===== config.mk =====
export PLATFORM = asap7
export DESIGN_NAME = xif_mac_coproc
export DESIGN_NICKNAME = d
export VERILOG_FILES = /design/src/rtl/xif_mac_coproc.sv
export SDC_FILE = /design/constraint.sdc
export NUM_CORES = 2
export LEC_CHECK = 0
export BUFFER_PORTS_ARGS = -buffer_cell BUFx4_ASAP7_75t_R
export CAP_MARGIN = 30
export CORE_MARGIN = 1.5
export CORE_UTILIZATION = 45
export CORNER = WC
export CTS_BUF_LIST = BUFx8_ASAP7_75t_R
export DETAILED_ROUTE_END_ITERATION = 6
export PLACE_DENSITY = 0.67
export SETUP_SLACK_MARGIN = 40.0
export SLEW_MARGIN = 25
export SYNTH_ARGS = -nofsm -noshare
export SYNTH_HDL_FRONTEND = slang
export SYNTH_SLANG_ARGS = --single-unit

===== constraint.sdc =====
# times in ps, capacitances in fF
create_clock -name clk_i -period 2500 [get_ports clk_i]
set_input_delay 125 -clock clk_i [delete_from_list [all_inputs] [get_ports clk_i]]
set_output_delay 125 -clock clk_i [all_outputs]
set_load 5 [all_outputs]

===== src/rtl/xif_mac_coproc.sv =====
// CORE-V-XIF responder: custom-0 MAC / RDHI / CLR against a private 64-bit accumulator.
// Build option XMAC_SAT_EN: MAC saturates on signed overflow instead of wrapping.
module xif_mac_coproc #(
    parameter int unsigned X_ID_WIDTH = 4,
    parameter int unsigned X_NUM_RS   = 2,
    parameter int unsigned DEPTH      = 4
) (
    input  logic                   clk_i,
    input  logic                   rst_ni,
    // compressed interface
    input  logic                   compressed_valid,
    output logic                   compressed_ready,
    input  logic [15:0]            compressed_req_instr,
    output logic [31:0]            compressed_resp_instr,
    output logic                   compressed_resp_accept,
    // issue interface
    input  logic                   issue_valid,
    output logic                   issue_ready,
    input  logic [31:0]            issue_req_instr,
    input  logic [X_ID_WIDTH-1:0]  issue_req_id,
    input  logic [X_NUM_RS*32-1:0] issue_req_rs,
    input  logic [X_NUM_RS-1:0]    issue_req_rs_valid,
    output logic                   issue_resp_accept,
    output logic                   issue_resp_writeback,
    output logic                   issue_resp_dualwrite,
    output logic [2:0]             issue_resp_dualread,
    output logic                   issue_resp_loadstore,
    output logic                   issue_resp_ecswrite,
    output logic                   issue_resp_exc,
    // commit interface
    input  logic                   commit_valid,
    input  logic [X_ID_WIDTH-1:0]  commit_id,
    input  logic                   commit_kill,
    // result interface
    output logic                   result_valid,
    input  logic                   result_ready,
    output logic [X_ID_WIDTH-1:0]  result_id,
    output logic [31:0]            result_data,
    output logic [4:0]             result_rd,
    output logic                   result_we,
    output logic [5:0]             result_ecsdata,
    output logic [2:0]             result_ecswe,
    output logic                   result_exc,
    output logic [5:0]             result_exccode,
    output logic                   result_err,
    output logic                   result_dbg
);

    localparam int unsigned AW = (DEPTH > 1) ? $clog2(DEPTH) : 1;
    localparam int unsigned PW = AW + 1;

    localparam logic [6:0] OPC_CUSTOM0 = 7'b0001011;
    localparam logic [2:0] F3_MAC      = 3'b000;
    localparam logic [2:0] F3_RDHI     = 3'b001;
    localparam logic [2:0] F3_CLR      = 3'b010;

    typedef enum logic {
        S_IDLE,
        S_RESP
    } state_e;

    typedef struct packed {
        logic [X_ID_WIDTH-1:0] id;
        logic [4:0]            rd;
        logic [2:0]            funct3;
        logic [31:0]           rs1;
        logic [31:0]           rs2;
    } entry_t;

    state_e                state_q, state_d;
    logic [PW-1:0]         head_q, head_d, tail_q, tail_d;
    logic [DEPTH-1:0]      valid_q, valid_d;
    logic [DEPTH-1:0]      committed_q, committed_d;
    entry_t                mem_q [DEPTH];
    logic [63:0]           acc_q, acc_d;
    logic [X_ID_WIDTH-1:0] res_id_q, res_id_d;
    logic [31:0]           res_data_q, res_data_d;
    logic [4:0]            res_rd_q, res_rd_d;
    logic                  res_we_q, res_we_d;

    logic [AW-1:0]         head_idx, tail_idx;
    logic [2:0]            issue_funct3;
    logic [4:0]            issue_rd;
    logic                  match, full;
    logic                  issue_fire, issue_commit_hit, issue_write;
    entry_t                head_e;
    logic                  head_ready, head_skip, pop;
    logic [63:0]           op_a, op_b, product, mac_sum, mac_result;
    logic [63:0]           exec_acc;
    logic [31:0]           exec_data;
    logic                  unused_inputs;

    // ------------------------------------------------------------------
    // Issue decode and handshake
    // ------------------------------------------------------------------
    assign issue_funct3 = issue_req_instr[14:12];
    assign issue_rd     = issue_req_instr[11:7];
    assign match        = (issue_req_instr[6:0] == OPC_CUSTOM0)
                       && (issue_req_instr[31:25] == 7'b0)
                       && ((issue_funct3 == F3_MAC) || (issue_funct3 == F3_RDHI)
                           || (issue_funct3 == F3_CLR));

    assign head_idx = head_q[AW-1:0];
    assign tail_idx = tail_q[AW-1:0];
    // Slots between head and tail stay allocated until the head walks past them,
    // so fullness is pointer distance rather than a popcount of valid bits.
    assign full     = ((tail_q - head_q) == PW'(DEPTH));

    assign issue_ready          = !full && (!match || (issue_req_rs_valid[1:0] == 2'b11));
    assign issue_resp_accept    = match;
    assign issue_resp_writeback = match && (issue_rd != 5'd0);
    assign issue_resp_dualwrite = 1'b0;
    assign issue_resp_dualread  = 3'b000;
    assign issue_resp_loadstore = 1'b0;
    assign issue_resp_ecswrite  = 1'b0;
    assign issue_resp_exc       = 1'b0;

    assign issue_fire       = issue_valid && issue_ready && match;
    assign issue_commit_hit = commit_valid && (commit_id == issue_req_id);
    assign issue_write      = issue_fire && !(issue_commit_hit && commit_kill);

    assign compressed_ready       = 1'b1;
    assign compressed_resp_accept = 1'b0;
    assign compressed_resp_instr  = 32'b0;

    assign unused_inputs = ^{compressed_valid, compressed_req_instr, issue_req_instr[24:15]};

    // ------------------------------------------------------------------
    // Execute datapath on the head entry
    // ------------------------------------------------------------------
    assign head_e     = mem_q[head_idx];
    assign head_ready = valid_q[head_idx] && committed_q[head_idx];
    assign head_skip  = (head_q != tail_q) && !valid_q[head_idx];

    // Low 64 bits of the sign-extended product equal the exact 32x32 signed product.
    assign op_a    = {{32{head_e.rs1[31]}}, head_e.rs1};
    assign op_b    = {{32{head_e.rs2[31]}}, head_e.rs2};
    assign product = op_a * op_b;
    assign mac_sum = acc_q + product;

`ifdef XMAC_SAT_EN
    logic mac_ovf;
    assign mac_ovf    = (acc_q[63] == product[63]) && (mac_sum[63] != acc_q[63]);
    assign mac_result = !mac_ovf ? mac_sum
                      : (acc_q[63] ? 64'h8000_0000_0000_0000 : 64'h7FFF_FFFF_FFFF_FFFF);
`else
    assign mac_result = mac_sum;
`endif

    always_comb begin
        exec_acc  = acc_q;
        exec_data = acc_q[31:0];
        case (head_e.funct3)
            F3_MAC: begin
                exec_acc  = mac_result;
                exec_data = mac_result[31:0];
            end
            F3_RDHI: exec_data = acc_q[63:32];
            default: exec_acc  = 64'b0;
        endcase
    end

    // ------------------------------------------------------------------
    // Result FSM
    // ------------------------------------------------------------------
    always_comb begin
        state_d = state_q;
        pop     = 1'b0;
        case (state_q)
            S_IDLE: begin
                if (head_ready) begin
                    pop     = 1'b1;
                    state_d = S_RESP;
                end
            end
            S_RESP: begin
                if (result_ready) begin
                    if (head_ready) pop     = 1'b1;
                    else            state_d = S_IDLE;
                end
            end
            default: state_d = S_IDLE;
        endcase
    end

    always_comb begin
        acc_d      = acc_q;
        res_id_d   = res_id_q;
        res_data_d = res_data_q;
        res_rd_d   = res_rd_q;
        res_we_d   = res_we_q;
        if (pop) begin
            acc_d      = exec_acc;
            res_id_d   = head_e.id;
            res_data_d = exec_data;
            res_rd_d   = head_e.rd;
            res_we_d   = (head_e.rd != 5'd0);
        end
    end

    // ------------------------------------------------------------------
    // Buffer bookkeeping: commit/kill search, allocate, pop, skip
    // ------------------------------------------------------------------
    always_comb begin
        valid_d     = valid_q;
        committed_d = committed_q;
        head_d      = head_q;
        tail_d      = tail_q;
        if (commit_valid) begin
            for (int i = 0; i < int'(DEPTH); i++) begin
                if (valid_q[i] && (mem_q[i].id == commit_id)) begin
                    if (commit_kill) valid_d[i]     = 1'b0;
                    else             committed_d[i] = 1'b1;
                end
            end
        end
        if (issue_write) begin
            valid_d[tail_idx]     = 1'b1;
            committed_d[tail_idx] = issue_commit_hit;
            tail_d                = tail_q + PW'(1);
        end
        // Pop last so a stray commit/kill aimed at the departing entry has no effect.
        if (pop) begin
            valid_d[head_idx] = 1'b0;
            head_d            = head_q + PW'(1);
        end else if (head_skip) begin
            head_d = head_q + PW'(1);
        end
    end

    // NOTE: the payload RAM carries no reset; valid_q alone marks live slots,
    // which keeps the storage free of reset fan-out.
    always_ff @(posedge clk_i) begin
        if (issue_write) begin
            mem_q[tail_idx] <= '{id:     issue_req_id,
                                 rd:     issue_rd,
                                 funct3: issue_funct3,
                                 rs1:    issue_req_rs[31:0],
                                 rs2:    issue_req_rs[63:32]};
        end
    end

    always_ff @(posedge clk_i or negedge rst_ni) begin
        if (!rst_ni) begin
            state_q     <= S_IDLE;
            head_q      <= '0;
            tail_q      <= '0;
            valid_q     <= '0;
            committed_q <= '0;
            acc_q       <= '0;
            res_id_q    <= '0;
            res_data_q  <= '0;
            res_rd_q    <= '0;
            res_we_q    <= 1'b0;
        end else begin
            state_q     <= state_d;
            head_q      <= head_d;
            tail_q      <= tail_d;
            valid_q     <= valid_d;
            committed_q <= committed_d;
            acc_q       <= acc_d;
            res_id_q    <= res_id_d;
            res_data_q  <= res_data_d;
            res_rd_q    <= res_rd_d;
            res_we_q    <= res_we_d;
        end
    end

    assign result_valid   = (state_q == S_RESP);
    assign result_id      = res_id_q;
    assign result_data    = res_data_q;
    assign result_rd      = res_rd_q;
    assign result_we      = res_we_q;
    assign result_ecsdata = 6'b0;
    assign result_ecswe   = 3'b0;
    assign result_exc     = 1'b0;
    assign result_exccode = 6'b0;
    assign result_err     = 1'b0;
    assign result_dbg     = 1'b0;

endmodule

======== Word level (Yosys, flattened, before mapping) ========
Memory sizes are Yosys's and may differ from the RTL's.
Index checks and enable logic that the tools add are counted.
storage, ports and cells
  logic and storage cells ................. 109
  flip-flop bits (word level) ............. 121
  output and inout port bits .............. 105
  memory bits (writable) .................. 304
  input port bits ......................... 129
  memories kept ........................... 1
memories
  memory  words  width  rd ports  clocked after Yosys merged registers in  write ports  RTL line  source
  mem_q   4      76     5         0                                        1            74        entry_t mem_q [DEPTH];
cells by class
  mux-type cells .......................... 41
  multipliers ............................. 1
  $add $sub $neg .......................... 4
  reduce and logical (&&, ||, !) cells .... 31
  equality and inequality tests ........... 12
  bitwise logic cells ..................... 5
  order comparisons ....................... 4
operators by type and width
  kind                                                               count
  one-hot mux 64 bit (2 select lines)                                1
  adder 64 bit                                                       1
  multiplier 32 x 32 -> 64 bit                                       1
  one-hot mux 32 bit (2 select lines)                                1
  2-to-1 mux 1 bit                                                   25
  equality test 4 bit                                                5
  2-to-1 mux 4 bit                                                   5
  logical AND 1 bit                                                  17
  nonzero test 5 bit                                                 2
  equality test 7 x 4 -> 1 bit, second input constant                1
  zero test 7 bit                                                    1
  adder 3 x 1 -> 3 bit, second input constant                        2
  equality test 3 x 1 -> 1 bit, second input constant                2
  zero test 3 bit                                                    2
  less-than comparator 2 x 3 -> 1 bit, second input constant         2
  2-to-1 mux 3 bit                                                   2
  AND 4 bit                                                          1
  binary-select mux 1 bit (select 2 bit)                             2
  bitwise mux 4 bit                                                  1
  demux 1 bit (select 2 bit)                                         2
  greater-or-equal comparator 2 x 1 -> 1 bit, second input constant  2
  zero test 1 bit                                                    4
  inverter 4 bit                                                     1
  bitwise OR 4 bit                                                   1
  10 further kinds                                                   14

======== Logic depth before layout (Yosys ltp) ========
  depth in word-level cells ............... 13
  depth in mapped cells ................... 46
  depth with buffers taken out ............ 34

======== Least setup slack after synthesis ========
No wires, ideal clock.
  kind .................................... register to register
  from .................................... register head_q[0]
  to ...................................... register acc_q[61]
  setup slack ............................. 141.4 ps
  path buffers ............................ 12
  clock period less this slack ............ 2,358.6 ps
  setup time .............................. 35.3 ps
  arrival time ............................ 2,323.3 ps
  data required time ...................... 2,464.7 ps
  stages on the path, launching flop included .. 45
  path through ............................ DFFASRHQNx1 BUFx6f BUFx2 BUFx3 BUFx3 BUFx2 BUFx2 BUFx2 BUFx2 BUFx2 BUFx2 BUFx2 NAND2x1 OA211x2 AO21x1 BUFx2 AND2x2 FAx1 [... 9 more ...] FAx1 INVx1 FAx1 OR2x2 MAJx2 MAJx2 MAJx2 OA21x2 OA21x2 MAJx2 MAJx2 OA21x2 AND4x1 OA211x2 OR4x1 OA21x2 XNOR2x1 AO22x1
between the ends
  longest elaborated chain between the ends .. 7
  elaborated cells between the ends (all ways) .. 16
  those cells by class .................... add/sub (1); mul (1); eq/ne (1); mux (8); bitwise (1); reduce/logical (3); memory (1)
RTL lines
  item                                                                              RTL line  source
  from (decl)                                                                       71        logic [PW-1:0] head_q, head_d, tail_q, tail_d;
  from (signal assigned)                                                            246       head_q <= '0;
  from (signal assigned)                                                            257       head_q <= head_d;
  parallel branches: the longest is 7 deep, another holds memory read (4 x 76 bit)  --
  to (signal assigned)                                                              250       acc_q <= '0;
  to (signal assigned)                                                              261       acc_q <= acc_d;
  to (decl)                                                                         75        logic [63:0] acc_q, acc_d;
Several ways; the timed one is not identified. The select of a mux whose other input is x is not followed.
A chain may end at the register's enable or synchronous reset.

======== Final worst setup path ========
Same ends and word-level chain as after synthesis.

==> metrics.md <==
| Metric | Value |
|---|---|
| Sequential share of the synthesized area | 0.1581 |
| DRC viols | 0 |
| Post-Syn Area | 850.9 um2 |
| Non-Filler Instances | 8,060 |
| Largest net degree at the start of global routing | 94 |
| Gr usage total | 0.1043 |
| Initial Util | 0.4531 |
| Worst slew pin tran | 235.3 ps |
| DR vias/cell | 7.022 |
| Cell count after synthesis | 7,556 |
| Cells after DPL | 7,931 |
| PostCTS Resize Cnt | 0 |
| HP Class | input pin to async pin |
| Post-route ant nets | 0 |
| Number of post-CTS setup repair buffers | 0 |
| Port Buf Inserts | 147 |
| CP endpoint kind | flop |
| Min cycle time layout | 2206 ps |
| Nets | 8,828 |
| WL M2 | 6244 um |
| Slowest cell delay on critical path | 172 ps |
| Worst-skew pair later-pin latency | 131 ps |
| Core Region | 1878 um2 |
| Row Count | 160 |
| Post-layout util | 0.4689 |
| Status | complete, no violations |
| Clock root buffer | BUFx8 |
| Main combinational cell family by area after synthesis | adder cells |
| Most area-hungry cell type in the Yosys netlist | FAx1 |
| Grt ovf | 0 |
| Worst path slowest cell | FAx1 |
| Top cells by area, synth | FAx1 26%, DFFHQNx1 10%, INVx1 10% |
| Global-route wire length before repair | 29,400 um |
| Synth top cells by count | 1,970 x INVx1, 1,082 x FAx1, 952 x AND2x2, 571 x NAND2x1, 456 x BUFx2 |
| Post-Place Worst Slack | 304.6 ps |
| WL M4 | 1869 um |
| Final WL | 18,450 um |
| Clock transition at path regs | 24 ps |
| Top Ports | 234 |
| Setup tns final | 0 ps |
| Setup CP Type | flop to flop |
| First-pass DRT Iterations | 4 |
| Adder-Cell Fraction of Synth Area | 0.2754 |
| DP HPWL | 15,200 um |
| Final Skew | 9.124 ps |
| TritonCTS clock tree | built |
| Diode count | 0 |
| Crit path launch type | flop |
| Die area | 2161 um2 |
| Fin. max-slew vios | 0 |
| Critical path fanouts, max | 57 |
| Clock Path Buffers | 3 |
| Crit path required time | 2601 ps |
| Area Overhead vs Synth | 3.487% |
| Async SR Flop Fraction | 0.2847 |
| Die W | 46.48 um |
| Unrepaired setup endpoints after global routing | false |
| Synth Warn # | 1 |
| Avg WL per Cell | 2.288 um |
| Most common cell in the netlist | INVx1 |
| # hold bufs at CTS | 0 |
| Final period util | 0.8824 |
| Die height | 46.48 um |
| Simple-gate portion of the synthesized area | 0.2070 |
| H-tree depth | 2 |
| Layout cell share with drive strength beyond 1 | 0.3358 |
| Post-synth top area share | 0.2596 |
| Final worst slack | 294.0 ps |
| Compound-Gate Fraction of Synth Area | 0.1289 |
| Max Cap Violations | 0 |
| Synth cell types | 46 |
| Vias in the first global route | 55,650 |
| DR WL M3 | 9990 um |
| GPL Wtd Cong | 0.6029 |
| # setup viols final | 0 |
| Vias | 56,600 |
| Synth Register Bits | 425 |
| Mean Syn Cell Area | 0.1126 um2 |
| Synth Flop Type | DFFHQNx1 |
| XOR/XNOR Fraction of Synth Area | 0.08885 |
| Fin. Hold Viols | 0 |
| Critical path arrival | 2307 ps |
| Sink Count | 425 |
| Peak Freq | 0.4533 GHz |
| DRT iter0 DRCs | 1,082 |
| Worst relative slew slack | 0.2646 |
| TritonCTS Buffers | 54 |
[cell families (layout without fill, tap and decap cells)]
family | count (synthesis) | in the layout
simple gates | 1999 | 1999
xor+xnor | 470 | 470
compound gates | 1037 | 1037
flops | 425 | 425
other cells | 2 | 180
buf+inv | 2438 | 2363
fa+ha+maj | 1185 | 1185
[state kept, by name (all words and copies together), names as in the netlist, 3 cells and up]
| register | flops |
|---|---|
| valid_q | 4 |
| committed_q | 4 |
| mem_q | 304 |
| result_data | 32 |
| tail_q | 3 |
| result_id | 4 |
| acc_q | 64 |
| head_q | 3 |
| result_rd | 5 |
[worst max-delay path: cells and delay by family, from the launching register on]
kind / cells / cell delay [ps]
compound gates: 6 / 311
xor+xnor: 2 / 106
fa+ha+maj: 8 / 668
buf+inv: 11 / 540
flops: 1 / 157
simple gates: 9 / 364
[layer usage]
layer	track usage	vias up	part of all wire
M6	0	0	0
M1	-	19630	-
M7	0	-	0
M3	0.2341	3190	0.54
M2	0.2367	33490	0.34
M5	0.01240	0	0.018
M4	0.01915	281	0.10
[cell usage in the layout, fill, tap and decap left out, drive strengths merged, types with 9 or more instances in the layout]
cell type	instances
OAI22	10
AND4	16
AO32	10
AND3	55
AND2	954
TIELO	58
OAI21	50
OR4	12
BUF	359
OR2	88
OA211	119
NOR2	214
XOR2	189
INV	2004
TIEHI	122
AOI22	32
OA21	412
FA	1082
DFFASRHQN	121
MAJ	103
AOI21	31
AO211	9
AO21	310
AO22	39
OR3	75
AOI211	9
DFFHQN	304
NAND2	572
XNOR2	281
[final cells by class]
type                    instances  area (um2)
fillers                      9691       997.3
multi-input cells            4691       596.5
flip-flops and latches        425       134.5
inverters                    1972       86.30
repair buffers                293       30.31
well taps                     401       11.69
clock buffers                  66       11.55
tie cells                     180       7.873
clock inverters                32       1.837
[worst paths after layout]
kind / startpoint / slack (ps) / cells past startpoint / to
hold / removal: rst_ni / 21 / 1 / acc_q[50]
setup / recovery: head_q[0] / 294 / 36 / acc_q[61]
max in group asynchronous: rst_ni / 2219 / 4 / result_rd[3]
min in group clk_i: issue_req_rs[56] / 41 / 2 / mem_q[0][24]
hold reg to reg: mem_q[1][66] / 80 / 1 / mem_q[1][66]
setup reg to reg: head_q[0] / 294 / 36 / acc_q[61]
[through the flow]
stage	instance area (um2)	hold WS [ps]
after floorplan	858.7	75.32
final	880.6	21.43
after detailed placement	862.0	79.92
after global routing	880.6	10.48
after CTS	875.4	14.64
after global placement	860.6	79.12
Power is not shown: default switching activity piles up to over one toggle a cycle in this logic, so the estimate is an artifact.
